File: src/rtl/i2c_pkg.sv
// Shared state encoding and bus constants for the I2C target.
package i2c_pkg;

  localparam logic [6:0] I2C_DEFAULT_ADDR = 7'h40;
  localparam logic       RW_WRITE         = 1'b0;
  localparam logic       RW_READ          = 1'b1;

  typedef enum logic [3:0] {
    ST_IDLE      = 4'd0,
    ST_ADDR      = 4'd1,
    ST_ADDR_ACK  = 4'd2,
    ST_PTR       = 4'd3,
    ST_PTR_ACK   = 4'd4,
    ST_WDATA     = 4'd5,
    ST_WDATA_ACK = 4'd6,
    ST_RDATA     = 4'd7,
    ST_RDATA_ACK = 4'd8,
    ST_IGNORE    = 4'd9
  } i2c_state_e;

endpackage

File: src/rtl/i2c_line_sync.sv
// Synchronizes SCL/SDA into clk_i and derives SCL edges plus START/STOP events.
module i2c_line_sync #(
  parameter int unsigned SYNC_STAGES = 2
) (
  input  logic clk_i,
  input  logic rst_ni,
  input  logic scl_i,
  input  logic sda_i,
  output logic scl_rise,
  output logic scl_fall,
  output logic start,
  output logic stop,
  output logic sda_s
);

  logic [SYNC_STAGES-1:0] r_scl_sync;
  logic [SYNC_STAGES-1:0] r_sda_sync;
  logic                   r_scl_d;
  logic                   r_sda_d;
  logic                   w_scl;
  logic                   w_sda;

  // Idle bus is high; resetting to 1 avoids spurious edges after reset.
  always_ff @(posedge clk_i or negedge rst_ni) begin
    if (!rst_ni) begin
      r_scl_sync <= '1;
      r_sda_sync <= '1;
      r_scl_d    <= 1'b1;
      r_sda_d    <= 1'b1;
    end else begin
      r_scl_sync <= {r_scl_sync[SYNC_STAGES-2:0], scl_i};
      r_sda_sync <= {r_sda_sync[SYNC_STAGES-2:0], sda_i};
      r_scl_d    <= w_scl;
      r_sda_d    <= w_sda;
    end
  end

  assign w_scl    = r_scl_sync[SYNC_STAGES-1];
  assign w_sda    = r_sda_sync[SYNC_STAGES-1];
  assign scl_rise = w_scl & ~r_scl_d;
  assign scl_fall = ~w_scl & r_scl_d;
  assign start    = w_scl & r_scl_d & ~w_sda & r_sda_d;
  assign stop     = w_scl & r_scl_d & w_sda & ~r_sda_d;
  assign sda_s    = w_sda;

endmodule

File: src/rtl/i2c_target.sv
// I2C target bridging bus transfers to a register bank (pointer + data bytes).
// Define I2C_TARGET_AUTOINC_EN to advance the pointer after each data byte.
module i2c_target
  import i2c_pkg::*;
#(
  parameter logic [6:0]  TARGET_ADDRESS = I2C_DEFAULT_ADDR,
  parameter int unsigned SYNC_STAGES    = 2
) (
  input  logic       clk_i,
  input  logic       rst_ni,
  input  logic       scl_i,
  input  logic       sda_i,
  output logic       sda_oe_o,
  output logic [7:0] reg_addr_o,
  output logic [7:0] reg_wdata_o,
  output logic       reg_we_o,
  input  logic [7:0] reg_rdata_i,
  output logic       busy_o
);

`ifdef I2C_TARGET_AUTOINC_EN
  localparam logic [7:0] PTR_STEP = 8'd1;
`else
  localparam logic [7:0] PTR_STEP = 8'd0;
`endif

  logic       w_scl_rise;
  logic       w_scl_fall;
  logic       w_start;
  logic       w_stop;
  logic       w_sda;
  logic [7:0] w_byte;
  logic       w_last_bit;

  i2c_state_e r_state;
  logic [3:0] r_bitcnt;
  logic [7:0] r_shift;
  logic [7:0] r_tx;
  logic [7:0] r_ptr;
  logic [7:0] r_wdata;
  logic       r_oe;
  logic       r_we;
  logic       r_busy;
  logic       r_rw;

  i2c_line_sync #(
    .SYNC_STAGES(SYNC_STAGES)
  ) u_line_sync (
    .clk_i   (clk_i),
    .rst_ni  (rst_ni),
    .scl_i   (scl_i),
    .sda_i   (sda_i),
    .scl_rise(w_scl_rise),
    .scl_fall(w_scl_fall),
    .start   (w_start),
    .stop    (w_stop),
    .sda_s   (w_sda)
  );

  assign w_byte     = {r_shift[6:0], w_sda};
  assign w_last_bit = (r_bitcnt == 4'd7);

  // Receive states count SCL rises 0..7; ACK slots use 8 (before 9th rise) and 9 (after).
  always_ff @(posedge clk_i or negedge rst_ni) begin
    if (!rst_ni) begin
      r_state  <= ST_IDLE;
      r_bitcnt <= '0;
      r_shift  <= '0;
      r_tx     <= '0;
      r_ptr    <= '0;
      r_wdata  <= '0;
      r_oe     <= 1'b0;
      r_we     <= 1'b0;
      r_busy   <= 1'b0;
      r_rw     <= 1'b0;
    end else begin
      r_we <= 1'b0;
      if (r_we) r_ptr <= r_ptr + PTR_STEP;
      if (w_start) begin
        r_state  <= ST_ADDR;
        r_bitcnt <= '0;
        r_oe     <= 1'b0;
      end else if (w_stop) begin
        r_state  <= ST_IDLE;
        r_bitcnt <= '0;
        r_oe     <= 1'b0;
        r_busy   <= 1'b0;
      end else begin
        case (r_state)
          ST_ADDR, ST_PTR, ST_WDATA: begin
            if (w_scl_rise) begin
              r_shift <= w_byte;
              if (!w_last_bit) begin
                r_bitcnt <= r_bitcnt + 4'd1;
              end else begin
                r_bitcnt <= 4'd8;
                if (r_state == ST_ADDR) begin
                  r_rw <= w_sda;
                  if (w_byte[7:1] == TARGET_ADDRESS) begin
                    r_state <= ST_ADDR_ACK;
                    r_busy  <= 1'b1;
                  end else begin
                    r_state <= ST_IGNORE;
                    r_busy  <= 1'b0;
                  end
                end else if (r_state == ST_PTR) begin
                  r_ptr   <= w_byte;
                  r_state <= ST_PTR_ACK;
                end else begin
                  r_wdata <= w_byte;
                  r_we    <= 1'b1;
                  r_state <= ST_WDATA_ACK;
                end
              end
            end
          end
          ST_ADDR_ACK, ST_PTR_ACK, ST_WDATA_ACK: begin
            if (w_scl_rise && r_bitcnt == 4'd8) begin
              r_bitcnt <= 4'd9;
            end else if (w_scl_fall && r_bitcnt == 4'd8) begin
              r_oe <= 1'b1;
            end else if (w_scl_fall && r_bitcnt == 4'd9) begin
              r_bitcnt <= '0;
              if (r_state == ST_ADDR_ACK && r_rw == RW_READ) begin
                r_tx    <= reg_rdata_i;
                r_oe    <= ~reg_rdata_i[7];
                r_state <= ST_RDATA;
              end else begin
                r_oe    <= 1'b0;
                r_state <= (r_state == ST_ADDR_ACK) ? ST_PTR : ST_WDATA;
              end
            end
          end
          ST_RDATA: begin
            if (w_scl_rise) begin
              r_bitcnt <= r_bitcnt + 4'd1;
            end else if (w_scl_fall && r_bitcnt != 4'd0) begin
              if (r_bitcnt == 4'd8) begin
                r_oe    <= 1'b0;
                r_state <= ST_RDATA_ACK;
              end else begin
                r_tx <= {r_tx[6:0], 1'b0};
                r_oe <= ~r_tx[6];
              end
            end
          end
          ST_RDATA_ACK: begin
            if (w_scl_rise && r_bitcnt == 4'd8) begin
              r_ptr    <= r_ptr + PTR_STEP;
              r_bitcnt <= 4'd9;
              if (w_sda) r_state <= ST_IGNORE;
            end else if (w_scl_fall && r_bitcnt == 4'd9) begin
              r_tx     <= reg_rdata_i;
              r_oe     <= ~reg_rdata_i[7];
              r_bitcnt <= '0;
              r_state  <= ST_RDATA;
            end
          end
          ST_IDLE, ST_IGNORE: ;
          default: r_state <= ST_IDLE;
        endcase
      end
    end
  end

  assign sda_oe_o    = r_oe;
  assign reg_addr_o  = r_ptr;
  assign reg_wdata_o = r_wdata;
  assign reg_we_o    = r_we;
  assign busy_o      = r_busy;

endmodule

File: config.mk
export PLATFORM = asap7
export DESIGN_NAME = i2c_target
export DESIGN_NICKNAME = d
export VERILOG_FILES = /design/src/rtl/i2c_pkg.sv /design/src/rtl/i2c_line_sync.sv /design/src/rtl/i2c_target.sv
export SDC_FILE = /design/constraint.sdc
export NUM_CORES = 1
export LEC_CHECK = 0
export BUFFER_PORTS_ARGS = -buffer_cell BUFx2_ASAP7_75t_R
export CORE_MARGIN = 1.5
export CORE_UTILIZATION = 40
export CORNER = BC
export DETAILED_ROUTE_END_ITERATION = 7
export PLACE_DENSITY_LB_ADDON = 0.12
export SYNTH_ARGS = -nofsm -noshare
export SYNTH_HDL_FRONTEND = slang
export SYNTH_SLANG_ARGS = --single-unit
File: constraint.sdc
# times in ps, capacitances in fF
create_clock -name clk_i -period 230 [get_ports clk_i]
set_clock_uncertainty 10 [all_clocks]
set_input_delay 0 -clock clk_i [delete_from_list [all_inputs] [get_ports clk_i]]
set_output_delay 0 -clock clk_i [all_outputs]
set_load 0.5 [all_outputs]
==> impl_results.md, run 1 <==
* Run status: complete, but fails checks
* Failing checks: negative hold slack
* CP Class: flip-flop to flip-flop
* Multi-input logic area at 19.04 µm²
* Lkg Pwr at 28.96 nW
* Syn avg cell area at 0.1394 µm²
* GRT overflow at 0
* Vias in the first global route at 2808
* Hold slack at -0.06355 ps
* Min cycle time layout at 228.7 ps
* Fillcell total at 574
* RSZ-0062 raised after global routing: true
* Startpoint types: flip-flop
* Critical path required time at 249 ps
* Crit path DAT at between 200 and 250 ps
* CTS Buf Count at 5
* M4 wire len at 63 µm
* Antenna-violating nets left at 0
* Post-DP HPWL at 593.4 µm
* Starting Density at between 40% and 50%
* DRC at 0
* Worst path most repeated cell: OR4x1
* Final hold vios at 1
* Avg WL per Cell at 1.647 µm
* Final net count at 444
* Global-route wire length before repair at 1326 µm
* I/O pin cnt at 31
* FMAX at about 4400 MHz
* Number of synthesized register bits at 48
* Pwr Density at 24470 nW/µm²
* M2 WL at around 350 µm
* N_diodes at 0
* Mapped Cells at 293
* Worst Hold Class: input port to flip-flop
* WL final at 830 µm
* Worst VDD drop at 0.005420 V
* Leading cell type in the layout, fill and taps excluded: BUFx2
* Core box area at between 90 and 100 µm²
* Crit path largest cell delay at 62 ps
* Worst slew margin at 61.13%
* Die Y at between 10 and 15 µm
* Largest net degree at the start of global routing at 37
* Layout cell share with drive strength beyond 1 at 38.19%
* Final setup viols at 0
* Worst-margin pin slew at 124.4 ps
* Inst Count DP at 457
* Post-synthesis sequential area ratio at 44.56%
* Maximum fanout along the worst path at 7
* Port Buffers at 30
* Die area at 171.7 µm²
* Clock Tree Root: BUFx2
* Dpl cell area at 48.36 µm²
* Clk pin slew, worst setup/hold paths at around 32 ps
* Row Count at 36
* Die W at 13.10 µm
* TritonCTS Sinks at 48
* Slowest CP cell: DFFASRHQNx1
* Most frequent cells in the layout: BUFx2, DFFASRHQNx1, TIEHIx1
* Area grow syn2layout at 27.92%
* Final max-slew violation count at 0
* Initial DRC count at 86
* M3 wire len at 394 µm
* Final worst path period share at 99.44%
* Finished Layout Cells at 504
* Vias per cell at 6.204
* Total power at 0.001278 W
* Max clock buf depth at 2
* Final GP Congestion at 0.5510
* GRT Resource Usage Total at 5.975%
* Post-Syn Area at 40.84 µm²
* CTS tree: done
* Yosys synthesis warning count at 1
* Yosys cell types at 35
* Register area at 18.20 µm²
* Max-cap viol count at 0
* Final Util at 53.51%
* DRT Pass-1 Iters at 2
* CTS H-Tree Depth at 2
* Fin area at between 50 and 60 µm²
* Worst-Skew Late Latency at 42 ps
* Via Count at 3127
* Crit. End Element: flip-flop
* CP Cell Sequence: INVx1 > OR4x1 > OA21x2 > AO221x2 > OR4x1 > OAI21x1
report_power, final:
group	internal (W)	total [W]	switching [W]
logic	0.000332	0.000691	0.000359
clock network	0.0000349	0.000138	0.000103
registers	0.000382	0.000450	0.0000675
total	0.000749	0.00128	0.000529
layer usage:
layer	vias up	part of all wire (%)	GRT usage [%]
M3	137	47	11.49
M1	1225	-	-
M6	0	0	0
M5	0	2.8	1.503
M7	-	0	0
M4	26	7.6	1.722
M2	1739	42	14.53
layout make-up:
type | instances | share of cell area, %
clock inverter | 2 | 0.2791
sequential | 48 | 34.83
clock buffer | 5 | 0.6977
tie | 48 | 4.019
multi-input combinational | 188 | 36.45
timing repair buffer | 102 | 16.33
tap | 72 | 4.019
inverter | 39 | 3.377
synth_stat cells (all sizes together):
library cell	instances	share of area (%)
OR3	12	2.6
AO221	2	0.71
OA21	29	7.2
AND5	6	1.7
AND2	7	1.5
AOI211	1	0.43
AO21	10	2.2
BUF	18	4.9
NAND2	41	9.1
OAI21	5	1.4
DFFASRHQN	48	45
OR2	3	0.64
AO22	2	0.64
INV	39	4.3
OA211	6	1.7
OR5	2	0.57
OR4	7	1.7
NOR2	10	2.3
AOI21	16	4.6
AND3	16	3.4
AO32	1	0.29
TIEHI	1	0.11
AO222	1	0.43
AND4	8	2.0
XNOR2	1	0.43
AOI221	1	0.50
worst paths after layout:
check / start / end / slack (ps) / cells after the start
min in group asynchronous: rst_ni / reg_wdata_o[7]$_DFFE_PN0P_ / 11 / 7
setup / recovery: r_bitcnt[1]$_DFFE_PN0P_ / r_state[2]$_DFFE_PN0P_ / 1 / 6
hold / removal: reg_rdata_i[5] / r_tx[5]$_DFFE_PN0P_ / -0.06 / 6
setup reg to reg: r_bitcnt[1]$_DFFE_PN0P_ / r_state[2]$_DFFE_PN0P_ / 1 / 6
hold reg to reg: u_line_sync.r_scl_sync[0]$_DFF_PN1_ / u_line_sync.r_scl_sync[1]$_DFF_PN1_ / 22 / 1
max in group asynchronous: rst_ni / u_line_sync.r_scl_sync[0]$_DFF_PN1_ / 134 / 6
critical path, delay by kind of cell, from the launching register on:
kind,cells,cell delay [ps]
compound gates,3,60
buf+inv,1,15
simple gates,2,67
flops,1,62
flip-flops by register name (all words and copies together) (netlist names):
signal / flops
r_shift: 7
r_rw: 1
u_line_sync.r_scl_sync: 2
busy_o: 1
sda_oe_o: 1
r_bitcnt: 4
r_state: 4
r_tx: 7
u_line_sync.r_scl_d: 1
u_line_sync.r_sda_d: 1
reg_wdata_o: 8
u_line_sync.r_sda_sync: 2
reg_we_o: 1
reg_addr_o: 8
kinds of logic (layout without fill, tap and decap cells):
family	count (synthesis)	count (layout)	share of synthesized area [%]
flip-flops	48	48	44.56
other	1	48	0.1071
XOR/XNOR	1	1	0.4284
buffers and inverters	57	148	9.211
AO/OA/AOI/OAI	74	75	20.14
AND/OR/NAND/NOR	112	112	25.56
what timing repair did:
action | CTS | global route
setup buffers | 3 | 7
gates resized for setup | 0 | 3
setup endpoints to repair | 6 | 7
pin swaps | 0 | 7
hold buffers | 29 | 0
gates cloned | 0 | 1
endpoints found under the hold margin | 46 | 0
per-stage QoR:
stage / hold slack, ps / TNS, ps / worst slack, ps
after floorplan: -35.79 / 0 / 0.2919
after global placement: -8.836 / 0 / 2.282
after detailed placement: -8.789 / -1.554 / -1.554
after CTS: 0.01486 / 0 / 0.1961
after global routing: 0.4606 / -11.18 / -4.510
final: -0.06355 / 0 / 1.284
Note: power is estimated with default switching activity, not from simulation.
==> inputs of run 2 (changes only) <==
--- a/config.mk
+++ b/config.mk
@@ -6,6 +6,7 @@
 export NUM_CORES = 1
 export LEC_CHECK = 0
 export BUFFER_PORTS_ARGS = -buffer_cell BUFx2_ASAP7_75t_R
+export CORE_ASPECT_RATIO = 0.75
 export CORE_MARGIN = 1.5
 export CORE_UTILIZATION = 40
 export CORNER = BC
==> run 2 against run 1 <==
- worst setup slack better by 2.8 ps
- total power rose by 2.1%
- combinational power shrank 3.0%
- register-to-register slack improved by 3 ps
- global-route usage up 0.24 points
- non-clock buffer count fell by 4
- sequential share of layout area is 0.42 points higher
- highest routed layer unchanged
- core utilization fell by 0.40 points
- the run now ends clean
- routed wire length rose by 1.9%
- critical path depth is 1 higher
==> impl_results.md, run 2 (same netlist as run 1, synthesis figures left out) <==
* Run status: finished clean
* GRT Resource Usage Total at 6.211% (+0.24 points)
* Most frequent cells in the layout: BUFx2, DFFASRHQNx1, TIEHIx1
* Worst-margin pin slew at 125.6 ps (+1.192 ps)
* Clock Tree Root: BUFx4
* WL final at 846 µm (+1.9%)
* Maximum fanout along the worst path at 6 (-1)
* Worst slew margin at 60.75% (-0.37 points)
* Initial DRC count at 39 (-55%)
* FF-to-FF path depth at 7 (+1)
* Clk pin slew, worst setup/hold paths at 20 ps (-13 ps)
* Hold slack at 0.7692 ps (+0.8328 ps)
* Worst Hold Class: input port to flip-flop
* Avg WL per Cell at 1.730 µm (+5.1%)
* Layout cell share with drive strength beyond 1 at 37.24% (-0.96 points)
* Antenna-violating nets left at 0 (unchanged)
* Final worst path period share at 98.22% (-1.2 points)
* Final setup viols at 0 (unchanged)
* Worst-Skew Late Latency at 43 ps (about the same)
* Leading cell type in the layout, fill and taps excluded: BUFx2
* Via Count at 3173 (+1.5%)
* GRT overflow at 0 (unchanged)
* CTS H-Tree Depth at 2 (unchanged)
* Max clock buf depth at 2 (unchanged)
* CP Class: flip-flop to flip-flop
* Crit path largest cell delay at 58 ps (-4 ps)
* DRT Pass-1 Iters at 3 (+1)
* Die area at 172.3 µm² (+0.36%)
* Slowest CP cell: DFFASRHQNx1
* Worst VDD drop at 0.006649 V (+23%)
* Global-route wire length before repair at 1393 µm (+5.1%)
* I/O pin cnt at 31 (unchanged)
* CTS tree: done
* Die Y at 11.75 µm (-10%)
* Crit path DAT at 245 ps (-2 ps)
* Starting Density at 42.03% (+0.19 points)
* Vias per cell at 6.489 (+4.6%)
* Final TNS setup at 0 ps (unchanged)
* Max-cap viol count at 0 (unchanged)
* Core box area at 97.18 µm² (-0.46%)
* CP Cell Sequence: BUFx3 > AND4x1 > OR3x1 > AO22x1 > AO221x1 > OR4x1 > OAI21x1
* DRC at 0 (unchanged)
* TritonCTS Sinks at 48 (unchanged)
* N_diodes at 0 (unchanged)
* RSZ-0062 raised after global routing: false
* Hold path depth at 6 (unchanged)
* Final hold vios at 0 (-1)
* Area grow syn2layout at 26.38%
* Final GP Congestion at 0.5711 (+3.6%)
* FMAX at 4427 MHz (+1.2%)
* CTS Buf Count at 5 (unchanged)
* Pwr Density at 25280 nW/µm² (+3.3%)
* Lkg Pwr at 28.49 nW (-1.6%)
* Final max-slew violation count at 0 (unchanged)
* Final net count at 439 (-1.1%)
* Row Count at 31 (-14%)
* Min cycle time layout at 225.9 ps (-2.813 ps)
* Largest net degree at the start of global routing at 37 (unchanged)
* Vias in the first global route at 2893 (+3.0%)
* Critical path required time at 249 ps (about the same)
* Die W at 14.67 µm (+12%)
* Crit. End Element: flip-flop
* Startpoint types: flip-flop
* Post-DP HPWL at 626.9 µm (+5.6%)
* Port Buffers at 30 (unchanged)
run 2: cell types whose count changed in the layout (fill, tap and decap cells not counted), moves of 2 or more:
cell    change
BUFx6f      -2
BUFx4       +5
BUFx2       -5
INVx3       -2
run 2: per-stage QoR:
stage | power, W | std cells | setup WS, ps | util, % | instance area, µm²
final | 0.001305 | 489 | 4.097 | 53.11 | 51.61
after global routing | 0.001357 | 489 | 0.4350 | 53.11 | 51.61
after CTS | 0.001301 | 487 | 3.457 | 52.92 | 51.42
after detailed placement | 0.001109 | 452 | 6.537 | 49.98 | 48.57
after global placement | 0.001106 | 452 | 6.458 | 49.98 | 48.57
after floorplan | 0.0009623 | 340 | 0.2919 | - | 42.89
run 2: final timing paths:
kind | startpoint | to | slack (ps)
max in group asynchronous | rst_ni | u_line_sync.r_scl_sync[0]$_DFF_PN1_ | 143
setup / recovery | r_bitcnt[1]$_DFFE_PN0P_ | r_state[2]$_DFFE_PN0P_ | 4
min in group asynchronous | rst_ni | reg_addr_o[7]$_DFFE_PN0P_ | 1
setup reg to reg | r_bitcnt[1]$_DFFE_PN0P_ | r_state[2]$_DFFE_PN0P_ | 4
hold reg to reg | u_line_sync.r_scl_sync[0]$_DFF_PN1_ | u_line_sync.r_scl_sync[1]$_DFF_PN1_ | 22
hold / removal | reg_rdata_i[4] | r_tx[4]$_DFFE_PN0P_ | 0.8
run 2: critical path, delay by kind of cell, from the launching register on:
family | cells | cell delay (ps)
DFF | 1 | 58
AOI/OAI and AO/OA | 3 | 56
buffers and inverters | 1 | 21
and+or+nand+nor | 3 | 67
run 2: where the power goes:
group	switching (W)	internal [W]	total [W]
sequential	0.0000669	0.000382	0.000449
combinational	0.000351	0.000319	0.000670
clock	0.0000979	0.0000873	0.000185
run 2: cell type report:
class | instances | area, µm²
clock buffers | 7 | 0.8165
fillers | 561 | 45.56
inverters | 39 | 1.764
multi-input cells | 187 | 18.85
flip-flops and latches | 48 | 18.20
well taps | 62 | 1.808
tie cells | 48 | 2.100
repair buffers | 98 | 8.077
run 2: what timing repair did:
item	4_1_cts	5_1_grt
resized for setup	0	1
setup endpoints to repair	0	7
setup buffers	0	2
hold endpoints to repair	46	0
hold buffers	28	0
run 2: layer usage:
layer / up-vias / track usage [%] / routed length [µm]
M1: 1214 / - / -
M2: 1758 / 16.69 / 390
M3: 178 / 10.78 / 365
M4: 23 / 1.775 / 69
M5: 0 / 1.187 / 22
M6: 0 / 0 / 0
M7: - / 0 / 0
==> inputs of run 3 (changes only) <==
--- a/config.mk
+++ b/config.mk
@@ -7,11 +7,12 @@
 export LEC_CHECK = 0
 export BUFFER_PORTS_ARGS = -buffer_cell BUFx2_ASAP7_75t_R
 export CORE_ASPECT_RATIO = 0.75
-export CORE_MARGIN = 1.5
+export CORE_MARGIN = 1
 export CORE_UTILIZATION = 40
 export CORNER = BC
 export DETAILED_ROUTE_END_ITERATION = 7
 export PLACE_DENSITY_LB_ADDON = 0.12
+export RECOVER_POWER = 50
 export SYNTH_ARGS = -nofsm -noshare
 export SYNTH_HDL_FRONTEND = slang
 export SYNTH_SLANG_ARGS = --single-unit
==> run 3 against run 2 <==
- combinational power increased by 1%
- global-route usage increased by 1.1 points
- worst setup slack got worse by 2.0 ps
- cell area increased by 1.3%
- sequential cell count unchanged
- hold slack improved by 2.2 ps
- sequential power about the same
- core utilization decreased by 1.0 points
- fmax decreased by 0.89%
- non-clock buffer count increased by 6
- critical path type unchanged
==> impl_results.md, run 3 (same netlist as run 1, synthesis figures left out) <==
* Run status: finished clean
* Maximum fanout along the worst path at 8 (+2)
* Layout cell share with drive strength beyond 1 at 38.48% (+1.2 points)
* Via Count at 3182 (+0.28%)
* CP Cell Sequence: INVx1 > OR4x1 > OA21x2 > AO221x2 > OR4x1 > OAI21x1
* Antenna-violating nets left at 0 (unchanged)
* TritonCTS Sinks at 48 (unchanged)
* Crit. End Element: flip-flop
* Final WS setup at 2.072 ps (-2.025 ps)
* GRT overflow at 0 (unchanged)
* Row Count at 32 (+3.2%)
* Final setup viols at 0 (unchanged)
* DRT Pass-1 Iters at 2 (-1)
* Post-DP HPWL at 612.6 µm (-2.3%)
* Min cycle time layout at 227.9 ps (+2.025 ps)
* Initial DRC count at 77 (+97%)
* Die area at 146.9 µm² (-15%)
* CTS H-Tree Depth at 2 (unchanged)
* Starting Density at 40.71% (-1.3 points)
* Final Util at 52.11% (-1.0 points)
* DRC at 0 (unchanged)
* Worst path most repeated cell: OR4x1
* Fin area at 52.27 µm² (+1.3%)
* Worst VDD drop at 0.005173 V (-22%)
* Final worst path period share at 99.10% (+0.88 points)
* Most frequent cells in the layout: BUFx2, DFFASRHQNx1, TIEHIx1
* Clock Tree Root: BUFx4
* M2 track demand over resource at 20.03% (+3.3 points)
* Avg WL per Cell at 1.663 µm (-3.9%)
* Gr busiest metal: M2
* WL final at 828 µm (-2.1%)
* Worst Hold Class: input port to flip-flop
* Worst slew margin at 71.07% (+10 points)
* Die W at 13.67 µm (-6.8%)
* Area grow syn2layout at 27.99%
* Slowest CP cell: DFFASRHQNx1
* Dpl cell area at 48.25 µm² (-0.66%)
* N_diodes at 0 (unchanged)
* Final net count at 445 (+1.4%)
* Worst-margin pin slew at 92.58 ps (-33.01 ps)
* M4 Use GR at 2.220% (+0.44 points)
* Max-cap viol count at 0 (unchanged)
* I/O pin cnt at 31 (unchanged)
* Clk pin slew, worst setup/hold paths at 21 ps (about the same)
* RSZ-0062 raised after global routing: true
* GR Util M3 at 12.15% (+1.4 points)
* Critical path required time at 250 ps (about the same)
* Final GP Congestion at 0.5818 (+1.9%)
* Max clock buf depth at 2 (unchanged)
* CP Class: flip-flop to flip-flop
* Vias in the first global route at 2836 (-2.0%)
* Final hold vios at 0 (unchanged)
* Startpoint types: flip-flop
* Die Y at 10.75 µm (-8.5%)
* Worst-Skew Late Latency at 44 ps (about the same)
* Crit path largest cell delay at 62 ps (+4 ps)
* Pwr Density at 25290 nW/µm² (about the same)
* Lkg Pwr at 28.99 nW (+1.7%)
* CTS Buf Count at 5 (unchanged)
* Crit path DAT at 248 ps (+3 ps)
* GRT Resource Usage Total at 7.347% (+1.1 points)
* Final TNS setup at 0 ps (unchanged)
* Largest net degree at the start of global routing at 28 (-24%)
* FMAX at 4387 MHz (-0.89%)
* Vias per cell at 6.390 (-1.5%)
* CTS tree: done
* Final max-slew violation count at 0 (unchanged)
* Placement Setup Slack at -0.3499 ps (-6.887 ps)
* Port Buffers at 30 (unchanged)
* Core box area at 100.3 µm² (+3.2%)
* Global-route wire length before repair at 1358 µm (-2.5%)
* Leading cell type in the layout, fill and taps excluded: BUFx2
==> run 3: cell count changes in the layout (fill, tap and decap cells not counted) <==
| cell | previous run | this run |
|---|---|---|
| AO221x2 | 0 | 1 |
| AND3x2 | 1 | 0 |
| NOR2x2 | 1 | 2 |
| BUFx3 | 34 | 35 |
| INVx3 | 0 | 1 |
| NOR2x1 | 9 | 8 |
| INVx4 | 1 | 2 |
| BUFx2 | 59 | 63 |
| AND3x1 | 15 | 16 |
| AO221x1 | 2 | 1 |
==> run 3: worst paths after layout <==
kind / from / end / slack [ps] / depth (start not counted)
min in group asynchronous: rst_ni / r_state[3]$_DFFE_PN0P_ / 10 / 6
hold / removal: scl_i / u_line_sync.r_scl_sync[0]$_DFF_PN1_ / 3 / 6
setup reg to reg: r_bitcnt[1]$_DFFE_PN0P_ / r_state[1]$_DFFE_PN0P_ / 2 / 6
hold reg to reg: u_line_sync.r_sda_sync[0]$_DFF_PN1_ / u_line_sync.r_sda_sync[1]$_DFF_PN1_ / 20 / 1
max in group asynchronous: rst_ni / u_line_sync.r_sda_sync[0]$_DFF_PN1_ / 151 / 6
setup / recovery: r_bitcnt[1]$_DFFE_PN0P_ / r_state[1]$_DFFE_PN0P_ / 2 / 6
==> run 3: cell type report <==
| class | instances | area (µm²) |
|---|---|---|
| Clock buffer | 6 | 0.7436 |
| Multi-Input combinational cell | 187 | 18.91 |
| Sequential cell | 48 | 18.20 |
| Inverter | 39 | 1.764 |
| Clock inverter | 2 | 0.1604 |
| Tap cell | 64 | 1.866 |
| Timing Repair Buffer | 104 | 8.529 |
| Fill cell | 549 | 48.04 |
| Tie cell | 48 | 2.100 |
==> run 3: repair_timing <==
action,in CTS,in global routing
setup buffers,2,5
resized for setup,0,2
setup endpoints to repair,4,10
endpoints found under the hold margin,31,2
hold buffers,31,1
pin swaps,0,10
==> run 3: where the power goes <==
part | switching, W | internal, W | leakage, nW
clock | 0.000106 | 0.0000868 | 0.723
sequential | 0.0000675 | 0.000382 | 5.35
combinational | 0.000354 | 0.000325 | 22.9
==> run 3: metal layers <==
layer | wire length [µm] | vias to the layer above
M1 | - | 1226
M2 | 380 | 1750
M3 | 348 | 178
M4 | 76 | 28
M5 | 23 | 0
M6 | 0 | 0
M7 | 0 | -
==> run 3: worst max-delay path: cells and delay by family (launching register included) <==
family / cells / cell delay, ps
AO/OA/AOI/OAI: 3 / 63
buffers and inverters: 1 / 14
flip-flops: 1 / 62
AND/OR/NAND/NOR: 2 / 64
==> run 3: per-stage QoR <==
stage	std cells	hold slack (ps)	power [W]
finish	498	2.947	0.001322
floorplan	340	-35.79	0.0009623
detailed placement	451	-8.891	0.001095
CTS	492	0.2365	0.001303
global placement	451	-8.870	0.001095
global route	498	1.077	0.001375
